### src/rtl/z16_pkg.sv
// Shared Z16 constants and types used by the fetch unit, its queue and its bus interface.
package z16_pkg;

    localparam int Z16_INSTR_W = 16;
    localparam int Z16_ADDR_W  = 16;
    localparam logic [Z16_ADDR_W-1:0] Z16_PC_STEP = 16'd2;

    typedef enum logic {
        RUN  = 1'b0,
        HALT = 1'b1
    } fetch_state_e;

    typedef struct packed {
        logic [Z16_ADDR_W-1:0]  pc;
        logic [Z16_INSTR_W-1:0] instr;
    } fetch_entry_t;

endpackage

### src/rtl/z16_fetch_unit_if.sv
// Fetch unit bus: instruction memory, decode handshake, redirect/halt control.
// Z16_FETCH_MISALIGN_TRAP_EN adds the o_misalign status line.
interface z16_fetch_unit_if;
    import z16_pkg::*;

    logic [Z16_ADDR_W-1:0]  o_imem_addr;
    logic [Z16_INSTR_W-1:0] i_imem_instr;
    logic                   o_valid;
    logic [Z16_INSTR_W-1:0] o_instr;
    logic [Z16_ADDR_W-1:0]  o_pc;
    logic                   i_ready;
    logic                   i_redirect;
    logic [Z16_ADDR_W-1:0]  i_redirect_pc;
    logic                   i_halt;
    logic                   o_halted;
`ifdef Z16_FETCH_MISALIGN_TRAP_EN
    logic                   o_misalign;
`endif

    modport master (
`ifdef Z16_FETCH_MISALIGN_TRAP_EN
        output o_misalign,
`endif
        output o_imem_addr, o_valid, o_instr, o_pc, o_halted,
        input  i_imem_instr, i_ready, i_redirect, i_redirect_pc, i_halt
    );

    modport slave (
`ifdef Z16_FETCH_MISALIGN_TRAP_EN
        input  o_misalign,
`endif
        input  o_imem_addr, o_valid, o_instr, o_pc, o_halted,
        output i_imem_instr, i_ready, i_redirect, i_redirect_pc, i_halt
    );

endinterface

### src/rtl/z16_fetch_queue.sv
// Small synchronous FIFO of fetched {pc, instr} entries; flush beats push and pop.
// The head is read from registered storage and forced to zero while empty.
module z16_fetch_queue
    import z16_pkg::*;
#(
    parameter  int QUEUE_DEPTH = 2,
    localparam int PTR_W       = $clog2(QUEUE_DEPTH),
    localparam int CNT_W       = PTR_W + 1
) (
    input  logic             i_clk,
    input  logic             i_rst,
    input  logic             i_push,
    input  logic             i_pop,
    input  logic             i_flush,
    input  fetch_entry_t     i_push_entry,
    output logic [CNT_W-1:0] o_count,
    output logic             o_head_valid,
    output fetch_entry_t     o_head_entry
);

    fetch_entry_t     mem_q [QUEUE_DEPTH];
    fetch_entry_t     mem_d [QUEUE_DEPTH];
    logic [PTR_W-1:0] rd_ptr_q, rd_ptr_d;
    logic [PTR_W-1:0] wr_ptr_q, wr_ptr_d;
    logic [CNT_W-1:0] count_q, count_d;
    logic             pop_ok;

    // NOTE: every signal gets a default first so no path through this block infers a latch.
    always_comb begin
        mem_d    = mem_q;
        rd_ptr_d = rd_ptr_q;
        wr_ptr_d = wr_ptr_q;
        count_d  = count_q;
        pop_ok   = i_pop && (count_q != '0);
        if (i_flush) begin
            rd_ptr_d = '0;
            wr_ptr_d = '0;
            count_d  = '0;
        end else begin
            if (i_push) begin
                mem_d[wr_ptr_q] = i_push_entry;
                wr_ptr_d        = wr_ptr_q + PTR_W'(1);
            end
            if (pop_ok) begin
                rd_ptr_d = rd_ptr_q + PTR_W'(1);
            end
            case ({i_push, pop_ok})
                2'b10:   count_d = count_q + CNT_W'(1);
                2'b01:   count_d = count_q - CNT_W'(1);
                default: count_d = count_q;
            endcase
        end
    end

    // NOTE: state flops use non-blocking assignment so every flop samples pre-edge values.
    always_ff @(posedge i_clk) begin
        if (i_rst) begin
            rd_ptr_q <= '0;
            wr_ptr_q <= '0;
            count_q  <= '0;
        end else begin
            rd_ptr_q <= rd_ptr_d;
            wr_ptr_q <= wr_ptr_d;
            count_q  <= count_d;
        end
    end

    // NOTE: storage is deliberately not reset; count gates every read so stale data never escapes.
    always_ff @(posedge i_clk) begin
        mem_q <= mem_d;
    end

    assign o_count      = count_q;
    assign o_head_valid = (count_q != '0);
    assign o_head_entry = o_head_valid ? mem_q[rd_ptr_q] : '0;

endmodule

### src/rtl/z16_fetch_unit.sv
// Z16 fetch sequencer: owns the PC, runs the RUN/HALT FSM and feeds the fetch queue.
// Z16_FETCH_MISALIGN_TRAP_EN traps odd redirect targets into HALT instead of aligning them.
module z16_fetch_unit
    import z16_pkg::*;
#(
    parameter logic [Z16_ADDR_W-1:0] RESET_PC    = 16'h0000,
    parameter int                    QUEUE_DEPTH = 2
) (
    input  logic           i_clk,
    input  logic           i_rst,
    z16_fetch_unit_if.master bus
);

    localparam int CNT_W = $clog2(QUEUE_DEPTH) + 1;

    fetch_state_e          state_q, state_d;
    logic [Z16_ADDR_W-1:0] pc_q, pc_d;
    logic                  push, pop, flush;
    logic [CNT_W-1:0]      count;
    logic                  head_valid;
    fetch_entry_t          head_entry, push_entry;
`ifdef Z16_FETCH_MISALIGN_TRAP_EN
    logic                  misalign_q, misalign_d;
`endif

    always_comb begin
        state_d    = state_q;
        pc_d       = pc_q;
`ifdef Z16_FETCH_MISALIGN_TRAP_EN
        misalign_d = misalign_q;
`endif
        pop        = head_valid & bus.i_ready;
        flush      = bus.i_redirect;
        // A full queue may still accept a fetch when its head leaves this cycle.
        push       = (state_q == RUN) & ~bus.i_halt & ~bus.i_redirect
                   & ((count < CNT_W'(QUEUE_DEPTH)) | pop);
        push_entry = '{pc: pc_q, instr: bus.i_imem_instr};

        if (bus.i_redirect) begin
            state_d = RUN;
            pc_d    = bus.i_redirect_pc & ~16'h0001;
`ifdef Z16_FETCH_MISALIGN_TRAP_EN
            misalign_d = 1'b0;
            if (bus.i_redirect_pc[0]) begin
                state_d    = HALT;
                pc_d       = bus.i_redirect_pc;
                misalign_d = 1'b1;
            end
`endif
        end else begin
            if (push) begin
                pc_d = pc_q + Z16_PC_STEP;
            end
            if ((state_q == RUN) && bus.i_halt) begin
                state_d = HALT;
            end
        end
    end

    always_ff @(posedge i_clk) begin
        if (i_rst) begin
            state_q    <= RUN;
            pc_q       <= RESET_PC;
`ifdef Z16_FETCH_MISALIGN_TRAP_EN
            misalign_q <= 1'b0;
`endif
        end else begin
            state_q    <= state_d;
            pc_q       <= pc_d;
`ifdef Z16_FETCH_MISALIGN_TRAP_EN
            misalign_q <= misalign_d;
`endif
        end
    end

    z16_fetch_queue #(
        .QUEUE_DEPTH (QUEUE_DEPTH)
    ) u_queue (
        .i_clk        (i_clk),
        .i_rst        (i_rst),
        .i_push       (push),
        .i_pop        (pop),
        .i_flush      (flush),
        .i_push_entry (push_entry),
        .o_count      (count),
        .o_head_valid (head_valid),
        .o_head_entry (head_entry)
    );

    assign bus.o_imem_addr = pc_q;
    assign bus.o_valid     = head_valid;
    assign bus.o_instr     = head_entry.instr;
    assign bus.o_pc        = head_entry.pc;
    assign bus.o_halted    = (state_q == HALT) && (count == '0);
`ifdef Z16_FETCH_MISALIGN_TRAP_EN
    assign bus.o_misalign  = misalign_q;
`endif

endmodule

### src/flat_wrapper.sv
// flat-port wrapper written by rule: the top's interface ports become plain ports
module z16_fetch_unit_flat import z16_pkg::*;
#(
    parameter logic [Z16_ADDR_W-1:0] RESET_PC    = 16'h0000,
    parameter int                    QUEUE_DEPTH = 2
)
  (i_clk, i_rst, bus_o_imem_addr, bus_o_valid, bus_o_instr, bus_o_pc, bus_o_halted, bus_i_imem_instr, bus_i_ready, bus_i_redirect, bus_i_redirect_pc, bus_i_halt);
  z16_fetch_unit_if bus_i ();
  input  logic i_clk;
  input  logic i_rst;
  output wire logic [$bits(bus_i.o_imem_addr)-1:0] bus_o_imem_addr;
  output wire logic [$bits(bus_i.o_valid)-1:0] bus_o_valid;
  output wire logic [$bits(bus_i.o_instr)-1:0] bus_o_instr;
  output wire logic [$bits(bus_i.o_pc)-1:0] bus_o_pc;
  output wire logic [$bits(bus_i.o_halted)-1:0] bus_o_halted;
  input wire logic [$bits(bus_i.i_imem_instr)-1:0] bus_i_imem_instr;
  input wire logic [$bits(bus_i.i_ready)-1:0] bus_i_ready;
  input wire logic [$bits(bus_i.i_redirect)-1:0] bus_i_redirect;
  input wire logic [$bits(bus_i.i_redirect_pc)-1:0] bus_i_redirect_pc;
  input wire logic [$bits(bus_i.i_halt)-1:0] bus_i_halt;
  assign bus_o_imem_addr = bus_i.o_imem_addr;
  assign bus_o_valid = bus_i.o_valid;
  assign bus_o_instr = bus_i.o_instr;
  assign bus_o_pc = bus_i.o_pc;
  assign bus_o_halted = bus_i.o_halted;
  assign bus_i.i_imem_instr = bus_i_imem_instr;
  assign bus_i.i_ready = bus_i_ready;
  assign bus_i.i_redirect = bus_i_redirect;
  assign bus_i.i_redirect_pc = bus_i_redirect_pc;
  assign bus_i.i_halt = bus_i_halt;
  z16_fetch_unit #(.RESET_PC(RESET_PC), .QUEUE_DEPTH(QUEUE_DEPTH)) u_core (.i_clk(i_clk), .i_rst(i_rst), .bus(bus_i));
endmodule
### config.mk
export PLATFORM = asap7
export DESIGN_NAME = z16_fetch_unit_flat
export DESIGN_NICKNAME = d
export VERILOG_FILES = /design/src/rtl/z16_pkg.sv /design/src/rtl/z16_fetch_unit_if.sv /design/src/rtl/z16_fetch_queue.sv /design/src/rtl/z16_fetch_unit.sv /design/src/flat_wrapper.sv
export SDC_FILE = /design/constraint.sdc
export NUM_CORES = 1
export LEC_CHECK = 0
export ABC_AREA = 0
export BUFFER_PORTS_ARGS = -buffer_cell BUFx4_ASAP7_75t_R
export CAP_MARGIN = 40
export CORE_MARGIN = 2
export CORE_UTILIZATION = 45
export CORNER = TC
export DETAILED_ROUTE_END_ITERATION = 12
export GPL_TIMING_DRIVEN = 0
export PLACE_DENSITY = 0.72
export SLEW_MARGIN = 40
export SYNTH_ARGS = -nofsm -noshare
export SYNTH_HDL_FRONTEND = slang
export SYNTH_SLANG_ARGS = --single-unit
### constraint.sdc
# times in ps, capacitances in fF
create_clock -name i_clk -period 307 [get_ports i_clk]
set_input_delay 61.4 -clock i_clk [delete_from_list [all_inputs] [get_ports i_clk]]
set_output_delay 61.4 -clock i_clk [all_outputs]
set_load 2 [all_outputs]
==> impl_metrics.json, run 1 <==
{
  "drc_errors": 0,
  "ys_seq_area_frac": 0.402,
  "grt_max_degree": 14,
  "areaGrowthSynthToFinish_pct": 25.7,
  "worst_ir_drop_vdd_v": 0.00420,
  "ys_ff_latch": 82,
  "synth_compound_area_frac": 0.257,
  "ys_types": 36,
  "hp-class": "input port to flip-flop",
  "avgSynthCellArea_um2": 0.128,
  "gp_congestion": 0.576,
  "avgRoutedWirePerCell_um": 2.10,
  "place_ws_ps": 9.31,
  "arrival_ps": 248,
  "clock_path_buffers": 2,
  "fin_ws_ps": -2.56,
  "die_x_um": 15.5,
  "violations": "setup timing",
  "clock_sinks": 82,
  "rsz0062_at_grt": "yes",
  "min_period_ps": 310,
  "p_leak_nw": 79.2,
  "synthAdderAreaFrac": 0,
  "grt_pass1_wl_um": 2160,
  "dr.first_iter.drc_count": 92,
  "clk_pin_slew_ps": 25,
  "utilization": 0.576,
  "overflow": 0,
  "path_max_fanout": 8,
  "ios": 87,
  "drive_gt1_frac": 0.509,
  "initial_utilization": 0.459,
  "antenna_left": 0,
  "status": "complete, but fails checks",
  "rows": 42,
  "die_area_um2": 240,
  "firstDrtPassIters": 4,
  "synth.cell_area_um2": 59.5,
  "synth_area_leaders": "DFFHQNx1, OA211x2, OA21x2",
  "maxSlewViolCount": 0,
  "setup_viol": 3,
  "max_clock_freq_ghz": 3.23,
  "drt-total-wl_um": 1370,
  "synth_cells": 467,
  "setup_tns_ps": -6.75,
  "clock_latency_ps": 64,
  "port_buffers": 79,
  "cts_hold_buf": 0,
  "synth-xor-area-share": 0.0108,
  "via_per_inst": 6.81,
  "drv_cap": 0,
  "cts_made_buffers": 9,
  "max-slew-margin-rel": 0.776,
  "synth_top_area_frac": 0.402,
  "dr_total_vias": 4442,
  "fin_nets": 600,
  "clk_root_buffer_cell": "BUFx4",
  "layout_common_cells": "DFFHQNx1, BUFx4, INVx1",
  "worst-endpoint-required_ps": 246,
  "fp.dieH_um": 15.5,
  "holdWs_ps": 14.5,
  "critPathKind": "flip-flop to output pin",
  "synth_warnings": 1,
  "endpoint_kind": "output pin",
  "grt_pass1_vias": 4191,
  "start_kind": "flip-flop",
  "fin_worst_skew_ps": 3.90,
  "yosysTopAreaCell": "DFFHQNx1",
  "power.total_w": 0.000871,
  "synth-simple-area-share": 0.238,
  "groute.usage.overall": 0.0696,
  "synth_comb_area_leader": "compound AO/OA/AOI/OAI gates",
  "htree_levels": 3,
  "cts_tree": "done",
  "post-route-period-util": 1.01,
  "worst_pin_slew_ps": 71.7,
  "p_per_area_mw_per_mm2": 11600,
  "dp_hpwl_um": 1030,
  "hold_viol": 0,
  "n_antenna_cell": 0,
  "layout_commonest_cell": "DFFHQNx1",
  "coreArea_um2": 130
}
## through the flow
step,std cells,cell area [µm²]
6_report,652,74.8
5_1_grt,652,74.8
4_1_cts,652,73.7
3_5_place_dp,631,70.1
3_3_place_gp,631,70.1
2_1_floorplan,468,59.6
## synthesized netlist by cell type, drive strengths merged
| cell | count |
|---|---|
| NAND2 | 40 |
| AND2 | 21 |
| AOI22 | 1 |
| TIELO | 1 |
| AO221 | 1 |
| AOI211 | 1 |
| OA211 | 35 |
| DFFHQN | 82 |
| INV | 53 |
| AOI21 | 18 |
| OA21 | 40 |
| AND4 | 2 |
| NOR3 | 1 |
| OR5 | 2 |
| BUF | 35 |
| AO22 | 5 |
| AND3 | 5 |
| AO31 | 2 |
| OR4 | 6 |
| NOR2 | 29 |
| XNOR2 | 4 |
| OR2 | 40 |
| AO21 | 17 |
| OR3 | 10 |
| AO32 | 8 |
| OA31 | 2 |
| AND5 | 1 |
| OAI21 | 5 |
## worst max-delay path, stage by stage, from the launching register on
cell and delay (ps):
DFFHQNx1 57, BUFx6f 26, BUFx3 25, NAND2x1 9, OA211x2 37, BUFx4 28
## sequential cells by signal, summed over array words and instances (netlist names)
| signal | count |
|---|---|
| u_core.u_queue.o_count | 2 |
| u_core.u_queue.mem_q | 62 |
| u_core.u_queue.rd_ptr_q | 1 |
| u_core.u_queue.wr_ptr_q | 1 |
| u_core.bus.o_imem_addr | 15 |
| u_core.state_q | 1 |
## cells by family after synthesis
family / after synthesis
compound gates: 135
flops: 82
buf+inv: 88
other cells: 1
simple gates: 157
xor+xnor: 4
## metal layers
metal,GRT usage,wire [µm],up-vias
M2,0.154,536,2380
M7,0,0,-
M5,0.0254,57,0
M4,0.0233,126,64
M6,0,0,0
M1,-,-,1745
M3,0.136,646,253
## report_power, final
group          switching (W)  total, W  internal [W]
clock network       0.000110  0.000234      0.000124
logic              0.0000804  0.000187      0.000106
registers          0.0000369  0.000450      0.000413
total               0.000228  0.000871      0.000643
## path summary, 6_finish.rpt
kind | to | cells after the start | slack, ps | startpoint
setup / recovery | bus_o_instr[4] | 5 | -3 | u_core.u_queue.rd_ptr_q
hold reg to reg | u_core.u_queue.mem_q[58] | 1 | 53 | u_core.u_queue.mem_q[58]
hold / removal | u_core.bus.o_imem_addr[7] | 2 | 14 | i_rst
setup reg to reg | u_core.u_queue.mem_q[30] | 8 | 23 | u_core.u_queue.o_count[1]
## cell type report
type                       count  area (µm²)
sequential                    82        23.9
multi-input combinational    296        30.3
inverter                      53        2.33
tie                            2      0.0875
buffer                        35        4.01
timing repair buffer          84        9.67
clock inverter                 2       0.146
fill                         695        55.0
clock buffer                  14        1.95
tap                           84        2.45
## timing repair
| item | CTS | global route |
|---|---|---|
| setup endpoints to repair | 33 | 32 |
| pin swaps | 1 | 2 |
| setup buffers | 5 | 0 |
| gates resized for setup | 36 | 48 |
Power figures use the tool's default switching activity.
==> run 2, diff against run 1 <==
MAX_ROUTING_LAYER = M5   (was default)
SLEW_MARGIN = default   (was 40)
clock period = 390 ps   (was 307 ps; I/O delays follow)
==> run 2 against run 1 <==
The run now ends clean. Sequential power is 21% lower. Clock power shrank 21%. Highest routed layer unchanged. Critical path type unchanged. Global-route usage up 2.0 points. Critical path depth down 1.
==> impl_metrics.json, run 2 (same netlist as run 1, synthesis figures left out) <==
{
  "ios": 87,
  "n_antenna_cell": 0,
  "initial_utilization": 0.459,
  "grt_max_degree": 14,
  "placed_cell_area_um2": 70.1,
  "drt-total-wl_um": 1360,
  "endpoint_kind": "output pin",
  "drc_errors": 0,
  "largest_reg_flops": 62,
  "holdWs_ps": 30.5,
  "worst_pin_slew_ps": 74.9,
  "fin_cells": 647,
  "fin_worst_skew_ps": 3.32,
  "gr-usage-m4": 0.0248,
  "firstDrtPassIters": 4,
  "avgRoutedWirePerCell_um": 2.10,
  "arrival_ps": 293,
  "place_inst": 631,
  "crit_slowest_cell": "DFFHQNx1",
  "fillers": 700,
  "slowest_delay_ps": 82,
  "fp.dieH_um": 15.5,
  "via_per_inst": 6.82,
  "grt_pass1_vias": 4211,
  "cts_tree": "done",
  "port_buffers": 79,
  "hold_viol": 0,
  "internal_power_w": 0.000504,
  "worst-endpoint-required_ps": 312,
  "die_x_um": 15.5,
  "die_area_um2": 240,
  "clock_latency_ps": 64,
  "min_period_ps": 371,
  "areaGrowthSynthToFinish_pct": 21.4,
  "gp_congestion": 0.633,
  "p_switching_w": 0.000178,
  "dr_total_vias": 4415,
  "p_seq_frac": 0.519,
  "globalRoutem3Util": 0.132,
  "grt_most_used_layer": "M2",
  "cts_made_buffers": 9,
  "dp_hpwl_um": 1030,
  "fin_area_um2": 72.3,
  "path_max_fanout": 10,
  "layout_common_cells": "BUFx4, DFFHQNx1, INVx1",
  "start_kind": "flip-flop",
  "max_clock_freq_ghz": 2.69,
  "setup_tns_ps": 0,
  "cts_setup_buffers": 0,
  "use_m2": 0.151,
  "post-route-period-util": 0.952,
  "drv_cap": 0,
  "setup_viol": 0,
  "clock_sinks": 82,
  "regMostFlops": "u_core.u_queue.mem_q",
  "grt_pass1_wl_um": 2130,
  "overflow": 0,
  "htree_levels": 3,
  "status": "finished clean",
  "p_per_area_mw_per_mm2": 9440,
  "coreArea_um2": 130,
  "clk_pin_slew_ps": 24,
  "rsz0062_at_grt": "no",
  "switching_share": 0.261,
  "maxSlewViolCount": 0,
  "dr.first_iter.drc_count": 92,
  "drive_gt1_frac": 0.499,
  "clk_root_buffer_cell": "BUFx4",
  "cts_hold_buf": 0,
  "p_leak_nw": 70.7,
  "rows": 42,
  "layout_commonest_cell": "BUFx4",
  "antenna_left": 0,
  "clock_path_buffers": 2,
  "max-slew-margin-rel": 0.766,
  "fin_nets": 595,
  "hp-class": "input port to flip-flop",
  "critPathKind": "flip-flop to output pin",
  "cts.repair.resized": 0,
  "groute.usage.overall": 0.0899,
  "worst_ir_drop_vdd_v": 0.00331,
  "power.total_w": 0.000682,
  "clockPowerShare": 0.271,
  "combPwrFrac": 0.210,
  "cp_cell_sequence": "NAND2x2, BUFx2, OA211x2, BUFx4"
}
## run 2: cell types whose count changed in the layout (fill, tap and decap cells not counted), sizes merged
cell / before / now
BUF: 133 / 128
## run 2: per-stage QoR
stage,setup WS (ps),utilization
floorplan,121,-
global placement,78.1,0.540
detailed placement,75.7,0.540
CTS,1.39,0.556
global route,6.64,0.557
finish,18.6,0.557
## run 2: power groups by stage
stage	sequential (W)	clock, W	combinational, W
finish	0.000354	0.000185	0.000143
global route	0.000357	0.000192	0.000151
global placement	0.000364	0	0.000141
floorplan	0.000361	0	0.000114
detailed placement	0.000365	0	0.000143
CTS	0.000354	0.000185	0.000144
## run 2: worst paths after layout
path                             startpoint                        end  slack, ps  depth (start not counted)
hold / removal                        i_rst  u_core.bus.o_imem_addr[7]         31                          2
setup reg to reg  u_core.u_queue.o_count[1]   u_core.u_queue.mem_q[30]        100                          7
setup / recovery  u_core.u_queue.o_count[1]               bus_o_pc[11]         19                          4
hold reg to reg    u_core.u_queue.mem_q[58]   u_core.u_queue.mem_q[58]         53                          1
## run 2: per-layer routing
metal / up-vias / wire length, µm
M7: - / 0
M6: 0 / 0
M5: 0 / 68
M4: 67 / 123
M3: 248 / 625
M2: 2365 / 539
M1: 1735 / -
## run 2: worst max-delay path, delay by kind of cell, from the launching register on
kind | cells | cell delay [ps]
AND/OR/NAND/NOR | 1 | 42
AO/OA/AOI/OAI | 1 | 34
buffers and inverters | 2 | 68
flip-flops | 1 | 82
## run 2: cell type report
| class | instances | area [µm²] | area share |
|---|---|---|---|
| buffer | 35 | 3.12 | 0.0432 |
| clock buffer | 14 | 1.95 | 0.0270 |
| clock inverter | 2 | 0.146 | 0.00202 |
| inverter | 53 | 2.33 | 0.0323 |
| multi-input combinational | 296 | 30.2 | 0.418 |
| sequential | 82 | 23.9 | 0.331 |
| tap | 84 | 2.45 | 0.0339 |
| tie | 2 | 0.0875 | 0.00121 |
| timing repair buffer | 79 | 8.06 | 0.112 |
==> run 3, diff against run 2 <==
GPL_TIMING_DRIVEN = 1   (was 0)
SLEW_MARGIN = 15   (was default)
==> run 3 against run 2 <==
Flip-flop and latch count unchanged. Clock power up 22%. Hold slack worse by 2.6 ps. Via count down 4.9%. Largest cell class unchanged. Core utilization down 1.0 points. Sequential share of layout area up 0.63 points. Critical path depth unchanged. Register-to-register slack worse by 30 ps.
==> impl_metrics.json, run 3 (same netlist as run 1, synthesis figures left out) <==
{
  "antenna_left": 0,
  "clk_root_buffer_cell": "BUFx4",
  "avgRoutedWirePerCell_um": 2.01,
  "drv_cap": 0,
  "drive_gt1_frac": 0.477,
  "placed_cell_area_um2": 68.1,
  "min_period_ps": 361,
  "grt_pass1_wl_um": 1980,
  "gp_congestion": 0.585,
  "min_delay_path_depth": 2,
  "cts_tree": "done",
  "slowest_delay_ps": 61,
  "worst-endpoint-required_ps": 312,
  "drt-total-wl_um": 1250,
  "route.m3.wl_um": 578,
  "post-route-period-util": 0.925,
  "fin_nets": 571,
  "dp_hpwl_um": 917,
  "fin_cells": 623,
  "rows": 42,
  "clock_path_buffers": 2,
  "crit_slowest_cell": "DFFHQNx2",
  "worst_pin_slew_ps": 172,
  "port_buffers": 83,
  "fin_area_um2": 71.0,
  "die_area_um2": 240,
  "fp.dieH_um": 15.5,
  "setup_viol": 0,
  "rsz0062_at_grt": "no",
  "hold_viol": 0,
  "overflow": 0,
  "layout_common_cells": "BUFx4, DFFHQNx1, INVx1",
  "clock_sinks": 82,
  "cp_num_buf_inv": 2,
  "crit_family": "buffers and inverters",
  "cp_num_cells": 4,
  "power.total_w": 0.000718,
  "start_kind": "flip-flop",
  "via_per_inst": 6.74,
  "worst_ir_drop_vdd_v": 0.00290,
  "largest_reg_flops": 62,
  "ios": 87,
  "setup_tns_ps": 0,
  "max-slew-margin-rel": 0.462,
  "dr.first_iter.drc_count": 89,
  "hp-class": "input port to flip-flop",
  "cts_hold_buf": 0,
  "n_antenna_cell": 0,
  "arrival_ps": 283,
  "cts_made_buffers": 9,
  "grt_pass1_vias": 3941,
  "cp_cell_sequence": "BUFx3, NAND2x1, OA211x2, BUFx4",
  "grt_max_degree": 48,
  "endpoint_kind": "output pin",
  "ff2ff_setup_slack_ps": 69,
  "critPathKind": "flip-flop to output pin",
  "clk_pin_slew_ps": 29,
  "initial_utilization": 0.459,
  "layout_commonest_cell": "BUFx4",
  "areaGrowthSynthToFinish_pct": 19.2,
  "cts.repair.resized": 0,
  "max_clock_freq_ghz": 2.77,
  "fillers": 694,
  "utilization": 0.547,
  "regMostFlops": "u_core.u_queue.mem_q",
  "groute.usage.overall": 0.0826,
  "p_leak_nw": 68.1,
  "wl_m2_um": 485,
  "htree_levels": 3,
  "fin_worst_skew_ps": 5.10,
  "maxSlewViolCount": 0,
  "wl_m4_um": 118,
  "coreArea_um2": 130,
  "die_x_um": 15.5,
  "status": "finished clean",
  "r2r_cells": 4,
  "top_layer_used": "M5",
  "place_inst": 607,
  "cts_setup_buffers": 0,
  "drc_errors": 0,
  "p_per_area_mw_per_mm2": 10100,
  "dr_total_vias": 4199,
  "clock_latency_ps": 67,
  "path_max_fanout": 38,
  "firstDrtPassIters": 4
}
==> run 3: path summary, 6_finish.rpt <==
| check | from | to |
|---|---|---|
| max reg2reg | u_core.u_queue.o_count[1] | u_core.u_queue.mem_q[9] |
| max | u_core.u_queue.rd_ptr_q | bus_o_pc[8] |
| min | i_rst | u_core.bus.o_imem_addr[7] |
| min reg2reg | u_core.u_queue.mem_q[53] | u_core.u_queue.mem_q[53] |
==> run 3: per-layer routing <==
metal	GRT usage	vias to the layer above
M6	-	0
M3	0.118	247
M2	0.137	2198
M5	0.0305	0
M7	-	-
M4	0.0262	67
M1	-	1687
==> run 3: final cells by class <==
cell class / count / area (µm²) / share of cell area
clock inverters: 3 / 0.539 / 0.00760
inverters: 53 / 2.33 / 0.0329
tie cells: 2 / 0.0875 / 0.00123
multi-input cells: 296 / 30.1 / 0.425
flip-flops and latches: 82 / 23.9 / 0.337
clock buffers: 13 / 2.35 / 0.0331
well taps: 84 / 2.45 / 0.0345
repair buffers: 90 / 9.14 / 0.129
==> run 3: worst register-to-register path, stage by stage (launching register included) <==
cell and delay, ps:
DFFHQNx1 82, NOR2x2 31, OR4x1 75, NOR2x2 70, OA21x2 50
==> run 3: stage by stage <==
| stage | hold slack (ps) | setup slack, ps |
|---|---|---|
| after detailed placement | 53.7 | 53.5 |
| after CTS | 25.3 | 31.2 |
| final | 27.9 | 29.2 |
| after floorplan | 52.1 | 121 |
| after global routing | 23.1 | 17.9 |
| after global placement | 53.3 | 53.4 |
==> run 3: power by group <==
group / internal (W) / switching, W / leakage (nW)
sequential: 0.000325 / 0.0000295 / 18.8
combinational: 0.0000784 / 0.0000600 / 45.5
clock: 0.000128 / 0.0000974 / 3.78
total: 0.000531 / 0.000187 / 68.1
